**src/rtl/lot_pkg.sv**
```systemverilog
// lot_pkg -- shared definitions for the parking-lot gate controller.
//   state_t        : sequence-tracking FSM states
//   CAPACITY_DEF   : default maximum lot occupancy
//   OCC_W          : width of the occupancy count
//   err_target()   : where the FSM goes after an illegal sensor transition
package lot_pkg;

   localparam int CAPACITY_DEF = 16;
   localparam int OCC_W        = 5;

   typedef enum logic [2:0] {
      ST_IDLE,
      ST_EN1,
      ST_EN2,
      ST_EN3,
      ST_EX1,
      ST_EX2,
      ST_EX3,
      ST_WAIT_CLR
   } state_t;

   // After an illegal transition a clear pair lets us start over at once;
   // anything else must first wait for both beams to clear.
   function automatic state_t err_target(input logic [1:0] ab);
      return (ab == 2'b00) ? ST_IDLE : ST_WAIT_CLR;
   endfunction

endpackage

```
**src/rtl/sensor_sync.sv**
```systemverilog
// sensor_sync -- single-bit multi-flop synchronizer for an asynchronous
// photo-sensor input.
//   clk   : destination clock
//   reset : asynchronous active-high reset, clears every stage to 0
//   d_i   : asynchronous input
//   q_o   : synchronized output, STAGES clk edges behind d_i
module sensor_sync #(
   parameter int STAGES = 2
) (
   input  logic clk,
   input  logic reset,
   input  logic d_i,
   output logic q_o
);

   logic [STAGES-1:0] sync_q;

   always_ff @(posedge clk or posedge reset) begin
      if (reset) begin
         sync_q <= '0;
      end else begin
         sync_q <= {sync_q[STAGES-2:0], d_i};
      end
   end

   assign q_o = sync_q[STAGES-1];

endmodule

```
**src/rtl/lot_gate_ctrl.sv**
```systemverilog
// lot_gate_ctrl -- tracks cars through a two-beam gate and keeps the lot
// occupancy count.
//   clk       : rising-edge clock
//   reset     : asynchronous active-high reset
//   sens_a    : outer beam (1 = blocked), asynchronous
//   sens_b    : inner beam (1 = blocked), asynchronous
//   inc / dec : one-cycle pulses on a counted entry / exit
//   occupancy : registered car count, 0..CAPACITY
//   full      : occupancy == CAPACITY
//   empty     : occupancy == 0
//   seq_err   : one-cycle pulse on an illegal sensor transition
//   overflow  : one-cycle pulse when an entry completes while full
//   underflow : one-cycle pulse when an exit completes while empty
module lot_gate_ctrl
   import lot_pkg::*;
#(
   parameter int CAPACITY    = CAPACITY_DEF,
   parameter int SYNC_STAGES = 2
) (
   input  logic             clk,
   input  logic             reset,
   input  logic             sens_a,
   input  logic             sens_b,
   output logic             inc,
   output logic             dec,
   output logic [OCC_W-1:0] occupancy,
   output logic             full,
   output logic             empty,
   output logic             seq_err,
   output logic             overflow,
   output logic             underflow
);

   localparam logic [OCC_W-1:0] CAP_L = OCC_W'(CAPACITY);

   logic       a_sync, b_sync;
   logic [1:0] ab;

   sensor_sync #(.STAGES(SYNC_STAGES)) u_sync_a (
      .clk(clk), .reset(reset), .d_i(sens_a), .q_o(a_sync)
   );
   sensor_sync #(.STAGES(SYNC_STAGES)) u_sync_b (
      .clk(clk), .reset(reset), .d_i(sens_b), .q_o(b_sync)
   );

   assign ab = {a_sync, b_sync};

   state_t           state_q, state_d;
   logic             illegal, entry_ev, exit_ev;
   logic [OCC_W-1:0] occ_q, occ_d;
   logic             inc_q, inc_d, dec_q, dec_d;
   logic             full_q, full_d, empty_q, empty_d;
   logic             seq_err_q, seq_err_d;
   logic             ovf_q, ovf_d, unf_q, unf_d;

   // Each tracking state remembers the last legal pair; repeating it holds,
   // a one-bit step forward/back moves along the path, anything else is illegal.
   always_comb begin
      state_d   = state_q;
      illegal   = 1'b0;
      entry_ev  = 1'b0;
      exit_ev   = 1'b0;
      seq_err_d = 1'b0;
      case (state_q)
         ST_IDLE: case (ab)
            2'b00:   ;
            2'b10:   state_d = ST_EN1;
            2'b01:   state_d = ST_EX1;
            default: illegal = 1'b1;
         endcase
         ST_EN1: case (ab)
            2'b10:   ;
            2'b11:   state_d = ST_EN2;
            2'b00:   state_d = ST_IDLE;
            default: illegal = 1'b1;
         endcase
         ST_EN2: case (ab)
            2'b11:   ;
            2'b01:   state_d = ST_EN3;
            2'b10:   state_d = ST_EN1;
            default: illegal = 1'b1;
         endcase
         ST_EN3: case (ab)
            2'b01:   ;
            2'b00:   begin state_d = ST_IDLE; entry_ev = 1'b1; end
            2'b11:   state_d = ST_EN2;
            default: illegal = 1'b1;
         endcase
         ST_EX1: case (ab)
            2'b01:   ;
            2'b11:   state_d = ST_EX2;
            2'b00:   state_d = ST_IDLE;
            default: illegal = 1'b1;
         endcase
         ST_EX2: case (ab)
            2'b11:   ;
            2'b10:   state_d = ST_EX3;
            2'b01:   state_d = ST_EX1;
            default: illegal = 1'b1;
         endcase
         ST_EX3: case (ab)
            2'b10:   ;
            2'b00:   begin state_d = ST_IDLE; exit_ev = 1'b1; end
            2'b11:   state_d = ST_EX2;
            default: illegal = 1'b1;
         endcase
         ST_WAIT_CLR: if (ab == 2'b00) state_d = ST_IDLE;
         default: state_d = ST_IDLE;
      endcase
      if (illegal) begin
         seq_err_d = 1'b1;
         state_d   = err_target(ab);
      end
   end

   // Occupancy never exceeds CAP_L, so "not full" is the same as "< CAPACITY".
   always_comb begin
      occ_d = occ_q;
      inc_d = 1'b0;
      dec_d = 1'b0;
      ovf_d = 1'b0;
      unf_d = 1'b0;
      if (entry_ev) begin
         if (occ_q == CAP_L) begin
            ovf_d = 1'b1;
         end else begin
            occ_d = occ_q + OCC_W'(1);
            inc_d = 1'b1;
         end
      end else if (exit_ev) begin
         if (occ_q == '0) begin
            unf_d = 1'b1;
         end else begin
            occ_d = occ_q - OCC_W'(1);
            dec_d = 1'b1;
         end
      end
      // Flags derive from the next count so they land in the same cycle.
      full_d  = (occ_d == CAP_L);
      empty_d = (occ_d == '0);
   end

   always_ff @(posedge clk or posedge reset) begin
      if (reset) begin
         state_q   <= ST_IDLE;
         occ_q     <= '0;
         inc_q     <= 1'b0;
         dec_q     <= 1'b0;
         full_q    <= 1'b0;
         empty_q   <= 1'b1;
         seq_err_q <= 1'b0;
         ovf_q     <= 1'b0;
         unf_q     <= 1'b0;
      end else begin
         state_q   <= state_d;
         occ_q     <= occ_d;
         inc_q     <= inc_d;
         dec_q     <= dec_d;
         full_q    <= full_d;
         empty_q   <= empty_d;
         seq_err_q <= seq_err_d;
         ovf_q     <= ovf_d;
         unf_q     <= unf_d;
      end
   end

   assign inc       = inc_q;
   assign dec       = dec_q;
   assign occupancy = occ_q;
   assign full      = full_q;
   assign empty     = empty_q;
   assign seq_err   = seq_err_q;
   assign overflow  = ovf_q;
   assign underflow = unf_q;

endmodule

```
**config.mk**
```make
export PLATFORM = asap7
export DESIGN_NAME = lot_gate_ctrl
export DESIGN_NICKNAME = d
export VERILOG_FILES = /design/src/rtl/lot_pkg.sv /design/src/rtl/sensor_sync.sv /design/src/rtl/lot_gate_ctrl.sv
export SDC_FILE = /design/constraint.sdc
export NUM_CORES = 1
export LEC_CHECK = 0
export ABC_AREA = 1
export BUFFER_PORTS_ARGS = -buffer_cell BUFx4_ASAP7_75t_R
export CAP_MARGIN = 0
export CORE_ASPECT_RATIO = 1.2
export CORE_MARGIN = 1
export CORE_UTILIZATION = 35
export CORNER = TC
export DETAILED_ROUTE_END_ITERATION = 16
export HOLD_SLACK_MARGIN = 5.0
export PLACE_DENSITY = 0.64
export SYNTH_ARGS = -nofsm -noshare
export SYNTH_HDL_FRONTEND = slang
export SYNTH_SLANG_ARGS = --single-unit
```
**constraint.sdc**
```tcl
# times in ps, capacitances in fF
create_clock -name clk -period 741 [get_ports clk]
set_input_delay 148.2 -clock clk [delete_from_list [all_inputs] [get_ports clk]]
set_output_delay 148.2 -clock clk [all_outputs]
set_load 2 [all_outputs]
```
==> summary.md, run 1 <==
| Metric | Value |
|---|---|
| Sequential fraction of design power | `27.3%` |
| Placed Area | `24.92 um2` |
| Site Rows | `31` |
| P_int | `89.40 uW` |
| Worst path slowest cell | `DFFASRHQNx1` |
| Later-pin clock latency in the skew report | `approximately 48 ps` |
| Vias in the first global route | `1311` |
| Diodes inserted | `0` |
| Switching Share | `about half` |
| First-pass GRT wire length | `approximately 560 um` |
| Leak Pwr | `between 15 and 20 nW` |
| Synthesized flop and latch total | `19` |
| Final ANT Viol Nets | `0` |
| Fmax | `2.777 GHz` |
| Die width | `around 9.1 um` |
| Vias post-DR | `around 1300` |
| Startpoint Class | `register` |
| CTS tree | `done` |
| Cts bufs inserted | `3` |
| Nets | `between 200 and 250` |
| Pre-Repair DR Iteration Count | `2` |
| TNS Setup | `0 ps` |
| YS warnings | `1` |
| Post-cts gate resize count | `0` |
| Drt initial violations | `28` |
| Biggest area consumer among synthesized cells | `DFFASRHQNx1` |
| Worst slack at placement | `426.9 ps` |
| Fin worst setup slack | `380.9 ps` |
| GRT Total Usage | `4.701%` |
| Slew @ Worst Pin | `between 150 and 200 ps` |
| Crit path buf inv count | `2` |
| Max H-tree Level | `1` |
| Finished Cell Area | `25.34 um2` |
| Avg WL per Cell | `between 1 and 1.5 um` |
| Area delta synth->final | `20.70%` |
| Seq/Total Area, Yosys | `around a third` |
| IO Pins | `16` |
| Largest cells by area after synthesis | `DFFASRHQNx1 34%, NAND2x1 12%, NOR2x1 8.8%, OAI21x1 7.8%, INVx1 6.0%` |
| Sequential Area | `7.203 um2` |
| Largest net degree at the start of global routing | `20` |
| Family with the most delay on the worst path | `flip-flops` |
| Final period util | `approximately 50%` |
| Unrepaired setup endpoints after global routing | `false` |
| Worst min-delay path class | `register to register` |
| Part of the power in combinational logic | `between 60% and 70%` |
| Worst-path maximum fanout | `6` |
| Clk sinks | `19` |
| Peak supply drop | `0.001249 V` |
| Post-Synthesis Cell Area | `21.00 um2` |
| Syn Inst Count | `about 170` |
| Yosys top cell area share | `34.31%` |
| DIE AREA | `roughly 95 um2` |
| Placed insts | `262` |
| Clock-pin slew on the worst setup and hold paths | `37 ps` |
| Worst Path Arrival | `212 ps` |
| Rel. slew slack | `~48%` |
| Distinct cell type count of the synthesized netlist | `24` |
| Final Hold Viols | `0` |
| Syn_area_per_cell | `0.1242 um2` |
| Min Tclk post-route | `roughly 360 ps` |
| Status | `complete, no violations` |
| Residual DRC | `0` |
| Port-buffer cells | `15` |
| CP endpoint kind | `primary output` |
| Switch Pwr | `approximately 95 uW` |
| Post-DP HPWL | `276.1 um` |
| # Post-CTS Setup Buffers | `0` |
| Placer congestion estimate | `0.5269` |
| Critical-path cell list | `INVx1 > BUFx4` |
| PD cells | `7281 nW/um2` |
| Area of the multi-input gates | `11.75 um2` |
| MaxCap Viol Count | `0` |
| Critical path required time | `slightly below 600 ps` |
| Fillers | `roughly 300` |
| Clock buffer depth | `2` |
| Initial Util | `35.73%` |
| Die height | `10.48 um` |
| Vias per cell | `4.974` |
| Setup violators final | `0` |
| Crit Path Class | `register to primary output` |
| Clock Skew | `around 5.5 ps` |
| Global route total overflow | `0` |
| DRT Wirelength | `324 um` |
| Clk pwr share | `10.7%` |
| Share of cells above drive strength 1 | `between 20 and 25%` |
| CTS root buffer | `BUFx2` |
| Hold_buf cts | `0` |
| Non-filler cells, final | `266` |
| Slew Viols, Final | `0` |
| Core area | `around 60 um2` |
| Largest stage delay on the critical path | `~96 ps` |
power groups by stage:
stage	logic, mW	clock network (mW)	registers (mW)
global route	0.121	0.0207	0.0513
CTS	0.116	0.0201	0.0506
global placement	0.116	0	0.0514
detailed placement	0.115	0	0.0515
finish	0.114	0.0198	0.0503
floorplan	0.106	0	0.0447
registers in the layout, summed over array words and instances, names as in the netlist:
register and count:
state_q 3, u_sync_a.sync_q 2, seq_err 1, inc 1, dec 1, u_sync_b.sync_q 2
overflow 1, empty 1, underflow 1, full 1, occupancy 5
area by class of cell:
| type | instances | area share [%] |
|---|---|---|
| multi-input cells | 110 | 46.38 |
| repair buffers | 15 | 6.041 |
| flip-flops and latches | 19 | 28.42 |
| clock buffers | 4 | 1.669 |
| inverters | 37 | 7.077 |
| well taps | 62 | 7.135 |
| tie cells | 19 | 3.280 |
per-layer routing:
metal / wire [um] / global-route usage [%] / up-vias
M6: 0 / 0 / 0
M5: 10 / 1.606 / 0
M2: 113 / 8.761 / 709
M4: 15 / 1.433 / 15
M7: 0 / 0 / -
M3: 184 / 10.79 / 38
M1: - / - / 561
cell usage in the layout (no fill, tap or decap), drive strengths merged:
| cell type | Yosys | layout |
|---|---|---|
| AND4 | 2 | 2 |
| NAND3 | 3 | 3 |
| BUF | 2 | 19 |
| DFFASRHQN | 19 | 19 |
| AO21 | 5 | 5 |
| NAND2 | 35 | 35 |
| XNOR2 | 1 | 1 |
| NOR3 | 3 | 3 |
| AND2 | 7 | 7 |
| NOR2 | 25 | 25 |
| OAI21 | 14 | 14 |
| INV | 37 | 37 |
| AND3 | 2 | 2 |
| AOI21 | 10 | 10 |
| XOR2 | 1 | 1 |
| OR3 | 1 | 1 |
| TIEHI | 1 | 19 |
| AOI22 | 1 | 1 |
cells by family after synthesis:
logic type             Yosys count  share of synthesized area [%]
buffers and inverters           39                          9.514
other                            1                         0.2083
XOR/XNOR                         2                          1.528
AO/OA/AOI/OAI                   30                          16.11
flip-flops                      19                          34.31
AND/OR/NAND/NOR                 78                          38.33
Yosys cell counts:
master / count
INVx1: 29
NAND2x1: 28
NOR2x1: 21
DFFASRHQNx1: 19
OAI21x1: 14
AOI21x1: 10
NAND2x2: 7
INVx2: 6
AND2x2: 5
AO21x1: 5
NOR2x2: 4
NAND3x1: 3
NOR3x1: 3
AND2x4: 2
AND3x1: 2
AND4x1: 2
INVx4: 2
AOI22x1: 1
BUFx3: 1
BUFx4f: 1
OR3x1: 1
TIEHIx1: 1
XNOR2x2: 1
XOR2x2: 1
worst paths after layout:
path                               startpoint            endpoint  slack (ps)  cells past startpoint
max                              occupancy[0]        occupancy[0]         381                      2
min                        u_sync_a.sync_q[0]  u_sync_a.sync_q[1]          45                      1
max reg2reg                        state_q[1]               empty         428                      8
min reg2reg                u_sync_a.sync_q[0]  u_sync_a.sync_q[1]          45                      1
max in group asynchronous               reset               empty         528                      2
min in group asynchronous               reset          state_q[2]         141                      2
through the flow:
step	hold slack, ps	total power, mW	util [%]
CTS	45.48	0.1863	43.13
floorplan	46.63	0.1509	-
global route	47.39	0.1927	43.13
global placement	46.75	0.1669	42.41
finish	45.26	0.1845	43.13
detailed placement	47.45	0.1669	42.41
Note: power is estimated with default switching activity, not from simulation.
==> inputs of run 2 (changes only) <==
- ABC_AREA: 1 -> 0
- PLACE_DENSITY: 0.64 -> 0.67
- clock period: 741 -> 300 ps (I/O delays scaled with it)
==> run 2 against run 1 <==
Clock skew decreased by 1.5 ps; critical path depth up 4; non-clock buffer count grew 16; via count down 15%; register-to-register slack worse by 420 ps; synthesized area is 26% lower; hold slack worse by 29 ps; largest cell class is now flip-flops and latches; largest power group unchanged.
==> summary.md, run 2 <==
| Metric | Value |
|---|---|
| Hold slack | `~16 ps` |
| Syn Inst Count | `roughly 110` |
| First-pass GRT wire length | `474 um` |
| Diodes inserted | `0` |
| Wl on M2 | `98 um` |
| Status | `complete, no violations` |
| Worst path slowest cell | `DFFASRHQNx1` |
| Fmax | `roughly 3.4 GHz` |
| MaxCap Viol Count | `0` |
| Critical path required time | `around 330 ps` |
| Die width | `8.074 um` |
| Slew Viols, Final | `0` |
| Vias post-DR | `1122` |
| Ys async rst share | `100.0%` |
| Post-Synthesis Cell Area | `15.50 um2` |
| Die height | `9.289 um` |
| YS warnings | `1` |
| Largest net degree at the start of global routing | `13` |
| Startpoint Class | `register` |
| Family with the most delay on the worst path | `simple AND/OR/NAND/NOR gates` |
| Peak supply drop | `0.001984 V` |
| Clk sinks | `19` |
| Final Hold Viols | `0` |
| GRT Total Usage | `4.814%` |
| Final period util | `98.32%` |
| Syn_area_per_cell | `0.1372 um2` |
| PD cells | `approximately 12000 nW/um2` |
| Leak Pwr | `15.28 nW` |
| Worst min-delay path class | `input pin to register` |
| Area delta synth->final | `34.33%` |
| Max H-tree Level | `1` |
| Worst Path Arrival | `325 ps` |
| Unrepaired setup endpoints after global routing | `true` |
| Share of cells above drive strength 1 | `roughly 36%` |
| Non-filler cells, final | `212` |
| Min Tclk post-route | `295.0 ps` |
| Setup violators final | `0` |
| Most frequent cells in the layout | `21 x INVx1, 19 x DFFASRHQNx1, 19 x TIEHIx1` |
| DIE AREA | `75.00 um2` |
| Initial Util | `36.51%` |
| Cts bufs inserted | `3` |
| Later-pin clock latency in the skew report | `47 ps` |
| Crit path buf inv count | `1` |
| Final ANT Viol Nets | `0` |
| CTS tree | `done` |
| Clock buffer depth | `2` |
| Clock-pin slew on the worst setup and hold paths | `roughly 34 ps` |
| Biggest area consumer among synthesized cells | `DFFASRHQNx1` |
| Clock Skew | `between 3 and 4 ps` |
| Largest cells by area after synthesis | `DFFASRHQNx1 46%, AO21x1 6.2%, INVx1 5.9%, OA21x2 4.0%, AOI21x1 3.8%` |
| Max reg flops | `5` |
| Post-DP HPWL | `between 200 and 250 um` |
| M3 wire len | `~160 um` |
| Vias in the first global route | `1135` |
| Pre-Repair DR Iteration Count | `3` |
| Port-buffer cells | `15` |
| CTS root buffer | `BUFx2` |
| Most common cell after layout, fill and taps aside | `INVx1` |
| Slew @ Worst Pin | `~100 ps` |
| Crit Path Class | `register to register` |
| Distinct cell type count of the synthesized netlist | `34` |
| Site Rows | `26` |
| Worst-path maximum fanout | `4` |
| Seq/Total Area, Yosys | `46.47%` |
| Wire length on M4 | `20 um` |
| Largest stage delay on the critical path | `76 ps` |
| Core area | `42.46 um2` |
| Avg WL per Cell | `1.316 um` |
| Placed insts | `206` |
| Synthesized flop and latch total | `19` |
| Vias per cell | `~5.3` |
| Residual DRC | `0` |
| Nets | `between 150 and 200` |
| Yosys top cell area share | `46.47%` |
| CP endpoint kind | `register` |
| Drt initial violations | `6` |
| Critical-path cell list | `OR5x1 > OR4x1 > XNOR2x1 > AO21x2 > INVx4 > AND4x2` |
| Placer congestion estimate | `0.5041` |
| DRT Wirelength | `approximately 280 um` |
| Cell with the most instances after synthesis | `INVx1` |
| Post-synth top cells | `21 x INVx1, 19 x DFFASRHQNx1, 11 x AO21x1` |
| Global route total overflow | `0` |
| Fillers | `229` |
| Rel. slew slack | `a little under 70%` |
| Ys flop type | `DFFASRHQNx1` |
| IO Pins | `16` |
-- run 2: changes by cell type after synthesis, sizes merged, moves of 6 or more --
cell   change
OAI21     -13
OA21       +6
NAND2     -30
INV       -12
AO21       +7
NOR2      -22
-- run 2: area by class of cell --
type / count / area [um2] / area share [%]
Clock buffer: 4 / 0.4228 / 2.031
Multi-Input combinational cell: 62 / 6.634 / 31.86
Inverter: 25 / 1.225 / 5.882
Timing Repair Buffer: 31 / 2.989 / 14.36
Sequential cell: 19 / 7.203 / 34.59
Tap cell: 52 / 1.516 / 7.283
Tie cell: 19 / 0.8311 / 3.992
-- run 2: worst paths after layout --
| kind | cells past startpoint | start | slack [ps] | to |
|---|---|---|---|---|
| min in group asynchronous | 2 | reset | 36 | occupancy[0] |
| worst max register to register | 6 | state_q[0] | 5 | full |
| worst max-delay path | 6 | state_q[0] | 5 | full |
| worst min register to register | 1 | u_sync_b.sync_q[0] | 46 | u_sync_b.sync_q[1] |
| max in group asynchronous | 3 | reset | 195 | state_q[1] |
| worst min-delay path | 1 | sens_a | 16 | u_sync_a.sync_q[0] |
-- run 2: cells by family (layout without fill, tap and decap cells) --
logic type,count (synthesis),after routing,share of synthesized area (%)
simple gates,29,29,18.25
flops,19,19,46.47
other cells,1,19,0.2822
xor+xnor,3,3,3.198
buf+inv,31,60,11.57
compound gates,30,30,20.23
-- run 2: per-stage QoR --
stage / setup slack [ps] / power (mW) / instance area (um2) / util [%] / TNS, ps
CTS: 0.5267 / 0.2523 / 20.47 / 48.21 / 0
global placement: 6.033 / 0.2035 / 20.05 / 47.22 / 0
finish: 5.048 / 0.2533 / 20.82 / 49.04 / 0
global route: -1.332 / 0.2630 / 20.82 / 49.04 / -1.332
detailed placement: 1.960 / 0.2048 / 20.05 / 47.22 / 0
floorplan: -11.24 / 0.1728 / 16.29 / - / -14.56
-- run 2: worst reg2reg max path, stage delays in order, from the launching register on --
cell	delay, ps
DFFASRHQNx1	76
OR5x1	56
OR4x1	51
XNOR2x1	26
AO21x2	30
INVx4	9
AND4x2	31
-- run 2: power by group --
group / leakage (nW) / switching [mW] / internal, mW
sequential: 3.06 / 0.00748 / 0.0710
combinational: 11.7 / 0.0634 / 0.0632
clock: 0.512 / 0.0239 / 0.0243
total: 15.3 / 0.0948 / 0.158
-- run 2: timing repair --
action	in CTS	in global routing
hold buffers	0	0
setup buffers	0	2
endpoints found under the hold margin	0	0
gates resized for setup	0	1
setup endpoints to repair	0	2
-- run 2: layer usage --
| layer | global-route usage (%) | part of all wire [%] |
|---|---|---|
| M6 | 0 | 0 |
| M3 | 11.00 | 56 |
| M5 | 1.033 | 1.1 |
| M4 | 1.899 | 7.2 |
| M2 | 9.222 | 35 |
| M7 | 0 | 0 |
==> inputs of run 3 (changes only) <==
- CORE_UTILIZATION: 35 -> 40
- PLACE_DENSITY: 0.67 -> 0.73
==> run 3 against run 2 <==
Register-to-register slack better by 3 ps; worst setup slack better by 2.6 ps; sequential share of layout area is 0.49 points higher; combinational power hardly changed; clock power is 2% lower; via count is 1.6% higher; clock-buffer cell count stayed put; final area is 1.4% lower; maximum frequency is 0.89% higher; critical path depth stayed put; flip-flop and latch count stayed put; clock skew is 0.40 ps higher; largest cell class unchanged.
==> summary.md, run 3 (synthesis gave the netlist of run 2 again) <==
| Metric | Value |
|---|---|
| Status | `complete, no violations` |
| Vias post-DR | `1140` |
| Sequential Area | `a little over 7 um2` |
| M3 wire len | `147 um` |
| TNS Setup | `0 ps` |
| Vias in the first global route | `1070` |
| Clk sinks | `19` |
| Area delta synth->final | `32.45%` |
| Post-DP HPWL | `221.7 um` |
| Crit Path Class | `register to register` |
| Family with the most delay on the worst path | `simple AND/OR/NAND/NOR gates` |
| Largest stage delay on the critical path | `77 ps` |
| Initial Util | `42.59%` |
| Die height | `8.818 um` |
| Peak supply drop | `0.005131 V` |
| Crit path buf inv count | `2` |
| Worst min-delay path class | `input pin to register` |
| Slew Viols, Final | `0` |
| Global route total overflow | `0` |
| Most frequent cells in the layout | `21 x INVx1, 19 x DFFASRHQNx1, 19 x TIEHIx1` |
| Nets | `163` |
| Most common cell after layout, fill and taps aside | `INVx1` |
| Placer congestion estimate | `about 0.50` |
| Fin worst setup slack | `7.655 ps` |
| Core area | `36.39 um2` |
| Cts bufs inserted | `3` |
| Unrepaired setup endpoints after global routing | `false` |
| Slew @ Worst Pin | `74.57 ps` |
| Die width | `7.682 um` |
| Finished Cell Area | `a little over 20 um2` |
| CP endpoint kind | `register` |
| Non-filler cells, final | `206` |
| Share of cells above drive strength 1 | `35.44%` |
| Placed insts | `202` |
| CTS tree | `done` |
| GRT Total Usage | `5.189%` |
| Worst-path maximum fanout | `9` |
| Final Util | `56.41%` |
| Rel. slew slack | `76.70%` |
| Worst Path Arrival | `322 ps` |
| Worst path slowest cell | `DFFASRHQNx1` |
| Placed Area | `19.87 um2` |
| PD cells | `12230 nW/um2` |
| First-pass GRT wire length | `458 um` |
| Wire length on M4 | `22 um` |
| Site Rows | `24` |
| Clock Skew | `4.384 ps` |
| Critical path required time | `~330 ps` |
| Diodes inserted | `0` |
| Hold slack | `approximately 16 ps` |
| Largest net degree at the start of global routing | `12` |
| Setup violators final | `0` |
| Total Power | `251.0 uW` |
| MaxCap Viol Count | `0` |
| Stages on worst setup path | `6` |
| DIE AREA | `67.74 um2` |
| Clock buffer depth | `2` |
| Worst slack at placement | `-0.8666 ps` |
| Vias per cell | `5.534` |
| DRT Wirelength | `267 um` |
| Avg WL per Cell | `1.296 um` |
| Startpoint Class | `register` |
| Critical-path cell list | `BUFx6f > INVx1 > AND5x1 > AO221x1 > OA211x2 > AND4x2` |
| Later-pin clock latency in the skew report | `46 ps` |
| IO Pins | `16` |
| Reg2Reg Depth | `6` |
| Area of the multi-input gates | `about 6.6 um2` |
| Fmax | `3.421 GHz` |
| Max H-tree Level | `1` |
| Drt initial violations | `8` |
| Final Hold Viols | `0` |
| CTS root buffer | `BUFx2` |
| Pre-Repair DR Iteration Count | `2` |
| Fillers | `193` |
| Final period util | `97.45%` |
| Wl on M2 | `~90 um` |
| Final ANT Viol Nets | `0` |
| Clock-pin slew on the worst setup and hold paths | `between 30 and 40 ps` |
| Leak Pwr | `15.18 nW` |
| Hold path cells | `1` |
| Residual DRC | `0` |
| Port-buffer cells | `15` |
| Min Tclk post-route | `~300 ps` |
| Max reg flops | `5` |
==> run 3: cell types whose count changed in the layout (fill, tap and decap cells not counted), sizes merged <==
cell,previous run,this run
BUF,35,33
==> run 3: timing repair <==
| action | CTS | global route |
|---|---|---|
| hold endpoints to repair | 0 | 0 |
| pin swaps | 0 | 0 |
| setup buffers | 0 | 0 |
| endpoints found under the setup margin | 2 | 2 |
| gates resized for setup | 1 | 1 |
| hold buffers | 0 | 0 |
==> run 3: per-layer routing <==
| metal | GRT usage, % | part of all wire [%] | vias to the layer above |
|---|---|---|---|
| M7 | 0 | 0 | - |
| M6 | 0 | 0 | 0 |
| M5 | 1.733 | 2.2 | 0 |
| M4 | 1.780 | 8.2 | 8 |
| M3 | 11.31 | 55 | 58 |
| M2 | 10.24 | 34 | 630 |
| M1 | - | - | 444 |
==> run 3: worst paths after layout <==
path	from	to	slack (ps)
max	state_q[0]	empty	8
min	sens_a	u_sync_a.sync_q[0]	16
max reg2reg	state_q[0]	empty	8
min reg2reg	u_sync_b.sync_q[0]	u_sync_b.sync_q[1]	47
max in group asynchronous	reset	state_q[2]	204
min in group asynchronous	reset	full	30
==> run 3: cell type report <==
class                      instances  area share (%)
clock buffer                       4           2.060
tie                               19           4.048
multi-input combinational         62           32.32
tap                               48           6.818
inverter                          25           5.966
timing repair buffer              29           13.71
sequential                        19           35.09
==> run 3: where the power goes <==
part           internal (mW)  switching [mW]
clock                 0.0243          0.0230
combinational         0.0624          0.0630
sequential            0.0710         0.00738
total                  0.158          0.0934
